[src/rtl/game_state_sequencer.sv]
// Game flow sequencer: converts authentication and level result pulses into
// the LCD display state code, tracking level and authentication attempts.
// Message states are held for HOLD_CYCLES before advancing automatically.
module game_state_sequencer #(
    parameter int unsigned HOLD_CYCLES = 100_000_000,
    parameter int unsigned MAX_TRIES   = 3
) (
    input  logic       clk,
    input  logic       reset,
    input  logic       auth_ok,
    input  logic       auth_fail,
    input  logic       lvl_pass,
    input  logic       lvl_fail,
    input  logic       start,
    output logic [7:0] state,
    output logic       state_change,
    output logic [1:0] level,
    output logic [1:0] tries,
    output logic       game_active
);

    localparam logic [26:0] HOLD_LAST = 27'(HOLD_CYCLES - 1);
    localparam logic [1:0]  TRIES_MAX = 2'(MAX_TRIES);

    typedef enum logic [7:0] {
        ST_AUTH      = 8'h00,
        ST_AUTH_OK   = 8'h01,
        ST_AUTH_FAIL = 8'h02,
        ST_PLAY      = 8'h10,
        ST_L1_PASS   = 8'h11,
        ST_L1_FAIL   = 8'h12,
        ST_L2_PASS   = 8'h13,
        ST_L2_FAIL   = 8'h14,
        ST_L3_FAIL   = 8'h16,
        ST_WIN       = 8'h20,
        ST_WIN_DONE  = 8'h21,
        ST_LOSE      = 8'h30,
        ST_LOSE_DONE = 8'h31
    } state_e;

    state_e      state_q, state_d;
    logic [1:0]  level_q, level_d;
    logic [1:0]  tries_q, tries_d;
    logic [26:0] cnt_q, cnt_d;
    logic        state_change_q, state_change_d;
    logic        game_active_q, game_active_d;
    logic        hold_done;

    assign hold_done = (cnt_q == HOLD_LAST);

    // Register all state and outputs; reset clears everything immediately.
    always_ff @(posedge clk or negedge reset) begin
        if (!reset) begin
            state_q        <= ST_AUTH;
            level_q        <= 2'd0;
            tries_q        <= 2'd0;
            cnt_q          <= 27'd0;
            state_change_q <= 1'b0;
            game_active_q  <= 1'b0;
        end else begin
            state_q        <= state_d;
            level_q        <= level_d;
            tries_q        <= tries_d;
            cnt_q          <= cnt_d;
            state_change_q <= state_change_d;
            game_active_q  <= game_active_d;
        end
    end

    // Next-state, level/tries bookkeeping and hold counter.
    always_comb begin
        state_d = state_q;
        level_d = level_q;
        tries_d = tries_q;
        cnt_d   = cnt_q;

        case (state_q)
            ST_AUTH: begin
                // A rejected credential takes priority over an accepted one.
                if (auth_fail) begin
                    state_d = ST_AUTH_FAIL;
                    tries_d = (tries_q == TRIES_MAX) ? tries_q : tries_q + 2'd1;
                end else if (auth_ok) begin
                    state_d = ST_AUTH_OK;
                end
            end
            ST_PLAY: begin
                if (lvl_fail) begin
                    case (level_q)
                        2'd1:    state_d = ST_L1_FAIL;
                        2'd2:    state_d = ST_L2_FAIL;
                        default: state_d = ST_L3_FAIL;
                    endcase
                end else if (lvl_pass) begin
                    case (level_q)
                        2'd1:    state_d = ST_L1_PASS;
                        2'd2:    state_d = ST_L2_PASS;
                        default: state_d = ST_WIN;
                    endcase
                end
            end
            ST_AUTH_OK, ST_AUTH_FAIL, ST_L1_PASS, ST_L2_PASS,
            ST_L1_FAIL, ST_L2_FAIL, ST_L3_FAIL, ST_WIN, ST_LOSE: begin
                if (!hold_done) begin
                    cnt_d = cnt_q + 27'd1;
                end else begin
                    case (state_q)
                        ST_AUTH_OK: begin
                            state_d = ST_PLAY;
                            level_d = 2'd1;
                        end
                        ST_AUTH_FAIL: state_d = (tries_q == TRIES_MAX) ? ST_LOSE : ST_AUTH;
                        ST_L1_PASS, ST_L2_PASS: begin
                            state_d = ST_PLAY;
                            level_d = level_q + 2'd1;
                        end
                        ST_WIN:  state_d = ST_WIN_DONE;
                        default: state_d = ST_LOSE_DONE;
                    endcase
                    if (state_q == ST_L1_FAIL || state_q == ST_L2_FAIL ||
                        state_q == ST_L3_FAIL) begin
                        state_d = ST_LOSE;
                    end
                end
            end
            ST_WIN_DONE, ST_LOSE_DONE: begin
                if (start) begin
                    state_d = ST_AUTH;
                    level_d = 2'd0;
                    tries_d = 2'd0;
                end
            end
            default: begin
                // Unlisted encoding: recover to a clean authentication state.
                state_d = ST_AUTH;
                level_d = 2'd0;
                tries_d = 2'd0;
            end
        endcase

        // Every state entry restarts the hold count.
        if (state_d != state_q) begin
            cnt_d = 27'd0;
        end
    end

    // Registered flags derived from the upcoming state.
    always_comb begin
        state_change_d = (state_d != state_q);
        game_active_d  = (state_d == ST_PLAY);
    end

    assign state        = state_q;
    assign state_change = state_change_q;
    assign level        = level_q;
    assign tries        = tries_q;
    assign game_active  = game_active_q;

endmodule

[config.mk]
export PLATFORM = asap7
export DESIGN_NAME = game_state_sequencer
export DESIGN_NICKNAME = d
export VERILOG_FILES = /design/src/rtl/game_state_sequencer.sv
export SDC_FILE = /design/constraint.sdc
export NUM_CORES = 1
export LEC_CHECK = 0
export BUFFER_PORTS_ARGS = -buffer_cell BUFx3_ASAP7_75t_R
export CORE_AREA = 1 1 9.3 9.5
export CORNER = TC
export DETAILED_ROUTE_END_ITERATION = 7
export DIE_AREA = 0 0 10.3 10.5
export GPL_ROUTABILITY_DRIVEN = 0
export PLACE_DENSITY = 0.76
export SYNTH_ARGS = -nofsm -noshare
export SYNTH_HDL_FRONTEND = slang
export SYNTH_SLANG_ARGS = --single-unit
[constraint.sdc]
# times in ps, capacitances in fF
create_clock -name clk -period 340 [get_ports clk]
set_input_delay 17 -clock clk [delete_from_list [all_inputs] [get_ports clk]]
set_output_delay 17 -clock clk [all_outputs]
set_load 2 [all_outputs]
==> impl_metrics.toml, run 1 <==
[floorplanning]
die-area_um2 = 108
io_pins = 21
core_area_um2 = 69.2
rows = 31
fp.dieH_um = 10.5
die-width_um = 10.3
initial_core_util = 0.521

[placement]
dp.cells = 407
place_hpwl_um = 505
pre_cts_ws_ps = -7.08
numPortBuffers = 17

[power]
post-layout-total-power_mw = 0.433
power_density_mw_per_mm2 = 9570
peakVddDrop_mv = 3.80
p_leak_nw = 39.2

[sta]
slew_violations = 0
fin_crit_sh = 0.991
clock-skew-final_ps = 4.95
post-route-min-period_ps = 337
finalWorstSetupSlack_ps = 3.05
tightest_slew_ps = 163
max_freq_mhz = 2970
rsz0062_at_grt = "false"
holdWs_ps = 6.46
slew_headroom = 0.492
setup_viol = 0
finalHoldViolations = 0

[min_path]
hold_path_end = "cnt_q[3]"
hold_depth = 3
min_from = "lvl_pass"
hold_class = "primary input to flop"

[route]
drt-total-wl_um = 662
routed_via_density = 6.34
drc = 0
ant_nets = 0
vias = 2709
drtIter0Drc = 77
first_pass_iters = 4
routedWlPerCell_um = 1.55

[clock_tree]
root_buffer = "BUFx2"
cts_tree = "done"
clk_path_buf_depth = 2
htree_levels = 2
clk_latency_ps = 52
numCtsBuffers = 5
cts.sinks = 38
clk_pin_slew_worst_paths_ps = 34

[synthesis]
synth_flop_cell = "DFFASRHQNx1"
synth_area_leaders = "DFFASRHQNx1, AND2x2, XNOR2x2, AND3x1, OA21x2"
syn_avg_cell_area_um2 = 0.135
synth_top_cell_by_area = "DFFASRHQNx1"
synth-seq-cells = 38
ys_types = 35
postSynthCellCount = 266
synth_common_cells = "DFFASRHQNx1, INVx1, AND2x2, AND3x1, OA21x2"
async_flop_share = 1.00
yosysWarningCount = 1
synth_top_area_share = 0.400
synth.most_common_cell = "DFFASRHQNx1"
syn-cell-area_um2 = 36.0
ys_seq_area_frac = 0.400

[worst_setup_path]
crit_slowest_cell = "DFFASRHQNx1"
r2r-start = "cnt_q[1]"
arrival_ps = 373
worst-path-buf-inv = 1
cp-start-kind = "flop"
path_delay_family = "simple AND/OR/NAND/NOR gates"
reg2reg_to = "cnt_q[23]"
reg2reg_slack_ps = 3
crit_required_ps = 376
endpoint_kind = "flop"
critPathMaxStageDelay_ps = 78
worstPathCellList = "OR5x1 > OR5x2 > INVx1 > OA211x2 > AND5x1 > XNOR2x2 > AND2x2"
path_class = "flop to flop"
crit_fanout = 7
r2r_cells = 7

[cells_and_area]
final_cells = 427
nFillCells = 350
drive_above_1_share = 0.419
nets = 373
syn_to_final_growth_pct = 25.5
n_antenna_cell = 0

[global_routing]
grt_pass1_vias = 2509
grt_max_degree = 39
grt-ovfl-total = 0
grt_pass1_wl_mm = 1.10
grtUsageTotal = 0.0774

[outcome]
status = "finished clean"

[job]
maxCapViolCount = 0
where the power goes:
part	internal (mW)	switching, mW
Clock	0.0250	0.0404
Combinational	0.123	0.127
Sequential	0.102	0.0151
Total	0.250	0.183
flip-flops by register name, summed over array words and instances (netlist names):
| signal | count |
|---|---|
| level | 2 |
| cnt_q | 27 |
| state | 5 |
| game_active | 1 |
| tries | 2 |
| state_change | 1 |
worst max path at each step:
| stage | slack [ps] | endpoint | depth (start not counted) | from |
|---|---|---|---|---|
| 5_1_grt | 0.6 | cnt_q[23] | 7 | cnt_q[1] |
| 3_3_place_gp | 2 | game_active | 7 | cnt_q[23] |
| 6_report | 3 | cnt_q[23] | 7 | cnt_q[1] |
| 3_5_place_dp | -7 | game_active | 7 | cnt_q[23] |
| 2_1_floorplan | -16 | game_active | 8 | cnt_q[5] |
| 4_1_cts | 0.8 | cnt_q[23] | 7 | cnt_q[1] |
cells in the final DEF (no fill, tap or decap), drive strengths merged:
cell type   n
BUF        73
DFFASRHQN  38
TIEHI      38
INV        36
AND2       23
AND3       19
OA21       16
OR3        15
NAND2      12
OR4        11
XNOR2      11
NOR2       10
OR2         7
OA211       7
OAI21       7
AND4        6
AOI21       6
XOR2        6
OR5         6
AO21        5
TIELO       3
AND5        3
AOI211      2
AO221       1
AO22        1
AOI221      1
NOR3        1
OAI22       1
cell families (layout without fill, tap and decap cells):
| family | after synthesis | count (layout) | synth area share |
|---|---|---|---|
| flip-flops | 38 | 38 | 0.400 |
| other | 2 | 41 | 0.00243 |
| XOR/XNOR | 17 | 17 | 0.0757 |
| buffers and inverters | 49 | 109 | 0.0728 |
| AO/OA/AOI/OAI | 47 | 47 | 0.149 |
| AND/OR/NAND/NOR | 113 | 113 | 0.300 |
timing repair:
item	4_1_cts	5_1_grt
setup buffers	4	7
hold endpoints to repair	39	0
pin swaps	2	9
endpoints found under the setup margin	3	3
hold buffers	3	0
gates resized for setup	0	1
stage by stage:
step	instance area (um^2)	setup TNS, ps	util
2_1_floorplan	37.9	-29.5	-
3_3_place_gp	43.5	0	0.629
3_5_place_dp	43.5	-7.08	0.629
4_1_cts	44.6	0	0.645
5_1_grt	45.2	0	0.654
6_report	45.2	0	0.654
tightest hold or removal path: cells and delay by family:
family | cells | cell delay, ps
compound gates | 2 | 45
buf+inv | 1 | 15
layout make-up:
cell class              instances  area [um^2]  share of cell area
tie cells                      41         1.79              0.0397
flip-flops and latches         38         14.4               0.319
multi-input cells             177         19.0               0.420
repair buffers                 67         6.05               0.134
inverters                      36         1.62              0.0358
well taps                      62         1.81              0.0400
clock buffers                   6        0.539              0.0119
routing by layer:
metal  wire [um]  global-route usage  vias to the layer above
M7             0                   0                        -
M6             0                   0                        0
M5            14              0.0172                        0
M4            49              0.0165                       20
M3           357               0.175                      148
M2           240               0.164                     1480
M1             -                   -                     1061
(Power assumes the default switching activity.)
==> run 2: changes to the inputs <==
Settings changed: CORE_AREA 1 1 9.3 9.5 to 1 1 7.3 12.2, DIE_AREA 0 0 10.3 10.5 to 0 0 8.3 13.2.
==> impl_metrics.toml, run 2 (synthesis gave the netlist of run 1 again) <==
[outcome]
status = "finished clean"

[cells_and_area]
most-common-layout-cells = "BUFx3, DFFASRHQNx1, TIEHIx1, INVx1, AND2x2"
layout_commonest_cell = "BUFx3"
nFillCells = 371
largest_register_ffs = 27
drive_above_1_share = 0.427
n_antenna_cell = 0
syn_to_final_growth_pct = 29.2
multi_input_area_um2 = 19.3
final_util = 0.671
seq_area_um2 = 14.4
top_register = "cnt_q"
nets = 376

[power]
sw_frac_of_total = 0.409
combinationalPowerShare = 0.548
p_seq_frac = 0.246
power_density_mw_per_mm2 = 10100
p_switching_mw = 0.192
post-layout-total-power_mw = 0.470
peakVddDrop_mv = 3.69
pwr-share-clk = 0.205
p_int_mw = 0.278
p_leak_nw = 39.8

[clock_tree]
numCtsBuffers = 5
htree_levels = 2
cts.sinks = 38
clk_path_buf_depth = 2
root_buffer = "BUFx4"
clk_latency_ps = 56
clk_pin_slew_worst_paths_ps = 23
cts_tree = "done"

[sta]
finalHoldViolations = 0
clock-skew-final_ps = 4.30
max_freq_mhz = 2980
fin_crit_sh = 0.985
tns_ps = 0
tightest_slew_ps = 171
slew_headroom = 0.467
post-route-min-period_ps = 335
slew_violations = 0
setup_viol = 0

[job]
maxCapViolCount = 0

[floorplanning]
initial_core_util = 0.520
die-area_um2 = 110
die-width_um = 8.30
core_area_um2 = 69.3
io_pins = 21
fp.dieH_um = 13.2
rows = 41

[route]
drt-total-wl_um = 710
drtIter0Drc = 37
drc = 0
routedWlPerCell_um = 1.57
routed_via_density = 5.99
first_pass_iters = 3
ant_nets = 0
vias = 2708

[worst_setup_path]
crit_required_ps = 378
cp-start-kind = "flop"
crit_slowest_cell = "DFFASRHQNx1"
reg2reg_slack_ps = 5
path_class = "flop to flop"
worstPathCellList = "OR5x1 > OR5x2 > INVx1 > OA211x2 > AND5x2 > XNOR2x2 > AND2x2"
reg2reg_to = "cnt_q[23]"
path_delay_family = "simple AND/OR/NAND/NOR gates"
worst-path-buf-inv = 1
r2r_cells = 7
critPathMaxStageDelay_ps = 68
endpoint_kind = "flop"
arrival_ps = 373
r2r-start = "cnt_q[4]"
crit_fanout = 7

[min_path]
hold_class = "primary input to async pin"

[global_routing]
use_m3 = 0.207
grt.busiest_layer = "M3"
grt_max_degree = 39
grtUsagem2 = 0.139
grtUsagem4 = 0.0169
grt_pass1_wl_mm = 1.15
grt-ovfl-total = 0
grt_pass1_vias = 2623
grtUsageTotal = 0.0834

[placement]
place_hpwl_um = 549
numPortBuffers = 17
[run 2: cell types whose count changed in the layout (fill, tap and decap cells not counted), moves of 2 or more]
cell	previous run	this run
BUFx2	8	3
BUFx3	60	65
BUFx4	0	5
BUFx6f	4	1
BUFx10	0	2
[run 2: worst max-delay path by stage]
stage / slack [ps] / endpoint / from / cells past startpoint
2_1_floorplan: -16 / game_active / cnt_q[5] / 8
3_3_place_gp: -4 / cnt_q[23] / cnt_q[1] / 7
3_5_place_dp: -8 / cnt_q[23] / cnt_q[1] / 7
4_1_cts: 0.1 / cnt_q[23] / cnt_q[2] / 7
5_1_grt: -0.2 / game_active / cnt_q[22] / 7
6_report: 5 / cnt_q[23] / cnt_q[4] / 7
[run 2: repair_timing]
action / 4_1_cts / 5_1_grt
resized for setup: 0 / 2
gates cloned: 1 / 0
hold buffers: 3 / 0
endpoints found under the setup margin: 7 / 19
endpoints found under the hold margin: 39 / 0
setup buffers: 3 / 9
pin swaps: 6 / 12
[run 2: power by group through the flow]
stage	Clock, mW	Sequential, mW	Combinational [mW]
after detailed placement	0	0.120	0.231
after global placement	0	0.120	0.231
after global routing	0.102	0.117	0.270
after CTS	0.0978	0.116	0.240
final	0.0964	0.116	0.258
after floorplan	0	0.114	0.183
[run 2: layout make-up]
cell class | count | area share
Sequential cell | 38 | 0.310
Clock buffer | 7 | 0.0197
Tap cell | 82 | 0.0514
Clock inverter | 1 | 0.00157
Inverter | 36 | 0.0348
Multi-Input combinational cell | 178 | 0.414
Tie cell | 41 | 0.0385
Timing Repair Buffer | 69 | 0.130
[run 2: metal layers]
metal / wire length (um) / share of wire
M2: 217 / 0.31
M3: 427 / 0.60
M4: 42 / 0.059
M5: 23 / 0.032
M6: 0 / 0
M7: 0 / 0
[run 2: tightest hold or removal path, cell delays in order]
cell   delay, ps
BUFx2         13
BUFx3         14
BUFx2         66
[run 2: through the flow]
stage	instances	hold WS, ps	area (um^2)	worst slack [ps]
after global routing	452	16.5	46.5	-0.210
after floorplan	305	-4.16	37.9	-16.0
after global placement	428	35.4	43.9	-3.97
final	452	13.0	46.5	4.95
after CTS	443	6.41	45.5	0.137
after detailed placement	428	35.8	43.9	-7.62
==> run 3: changes to the inputs <==
Settings changed: CTS_BUF_LIST set to BUFx4_ASAP7_75t_R, TNS_END_PERCENT set to 50.
==> impl_metrics.toml, run 3 (synthesis gave the netlist of run 1 again) <==
[clock_tree]
numCtsBuffers = 5
root_buffer = "BUFx4"
cts.sinks = 38
htree_levels = 2
cts_tree = "done"
clk_path_buf_depth = 2
post_cts_resized = 0
clk_pin_slew_worst_paths_ps = 23
clk_latency_ps = 56

[sta]
holdWs_ps = 14.9
setup_viol = 0
tightest_slew_ps = 170
max_freq_mhz = 2960
slew_headroom = 0.468
slew_violations = 0
post-route-min-period_ps = 338
rsz0062_at_grt = "true"
clock-skew-final_ps = 3.80
finalWorstSetupSlack_ps = 1.96
tns_ps = 0
fin_crit_sh = 0.994
finalHoldViolations = 0

[cells_and_area]
most-common-layout-cells = "BUFx3, DFFASRHQNx1, TIEHIx1, INVx1, AND2x2"
nFillCells = 382
top_register = "cnt_q"
n_antenna_cell = 0
fin_area_um2 = 46.0
seq_area_um2 = 14.4
syn_to_final_growth_pct = 27.7
nets = 376
drive_above_1_share = 0.422
multi_input_area_um2 = 19.1
final_cells = 452
largest_register_ffs = 27
layout_commonest_cell = "BUFx3"

[global_routing]
grt_pass1_wl_mm = 1.14
grt-ovfl-total = 0
grtUsageTotal = 0.0821
grt_pass1_vias = 2622
grt_max_degree = 39

[worst_setup_path]
crit_fanout = 7
endpoint_kind = "flop"
arrival_ps = 376
path_class = "flop to flop"
cp-start-kind = "flop"
crit_required_ps = 378

[placement]
dp.cells = 428
place_hpwl_um = 549
pre_cts_ws_ps = -7.62
placed_area_um2 = 43.9
numPortBuffers = 17

[route]
highest_layer = "M5"
drc = 0
drtIter0Drc = 38
ant_nets = 0
drt-total-wl_um = 715
wl_m2_um = 218
first_pass_iters = 3
wl_m4_um = 40
routed_via_density = 5.98
vias = 2704
m3WireLength_um = 432
routedWlPerCell_um = 1.58

[power]
p_leak_nw = 39.2
peakVddDrop_mv = 2.79
power_density_mw_per_mm2 = 9570

[floorplanning]
core_area_um2 = 69.3
die-area_um2 = 110
initial_core_util = 0.520
fp.dieH_um = 13.2
io_pins = 21
rows = 41
die-width_um = 8.30

[outcome]
status = "finished clean"

[job]
maxCapViolCount = 0

[min_path]
hold_class = "primary input to async pin"
[run 3: routing by layer]
| layer | up-vias | GRT usage |
|---|---|---|
| M7 | - | 0 |
| M6 | 0 | 0 |
| M5 | 0 | 0.0357 |
| M4 | 19 | 0.0169 |
| M3 | 112 | 0.203 |
| M2 | 1503 | 0.137 |
| M1 | 1070 | - |
[run 3: area by class of cell]
type,count,share of cell area
multi-input combinational,178,0.414
sequential,38,0.313
timing repair buffer,69,0.131
tap,82,0.0520
tie,41,0.0390
inverter,36,0.0352
clock buffer,5,0.0111
clock inverter,3,0.00412
[run 3: report_power, final]
| group | switching, mW | internal, mW |
|---|---|---|
| clock | 0.0431 | 0.0293 |
| sequential | 0.0133 | 0.103 |
| combinational | 0.134 | 0.118 |
| total | 0.190 | 0.250 |
[run 3: worst max-delay path, stage by stage, from the launching register on]
cell and delay (ps):
DFFASRHQNx1 69, OR5x1 62, OR5x2 52, INVx1 9
OA211x2 38, AND5x1 46, XNOR2x2 25, AND2x2 19
[run 3: timing repair]
action | CTS | global route
gates cloned | 0 | 1
hold buffers | 3 | 0
setup endpoints to repair | 7 | 27
setup buffers | 4 | 8
pin swaps | 8 | 11
hold endpoints to repair | 39 | 0
[run 3: path summary, 6_finish.rpt]
path / slack, ps / depth (start not counted) / startpoint / to
worst min register to register: 60 / 1 / tries[1] / tries[1]
min in group clk: 19 / 5 / auth_fail / state[1]
worst min-delay path: 15 / 3 / reset / state[1]
max in group asynchronous: 284 / 3 / reset / cnt_q[22]
worst max register to register: 2 / 7 / cnt_q[4] / cnt_q[23]
worst max-delay path: 2 / 7 / cnt_q[4] / cnt_q[23]
[run 3: stage by stage]
stage               utilization  total power, mW
global placement          0.633            0.350
CTS                       0.651            0.426
floorplan                     -            0.297
global route              0.664            0.459
finish                    0.664            0.440
detailed placement        0.633            0.351
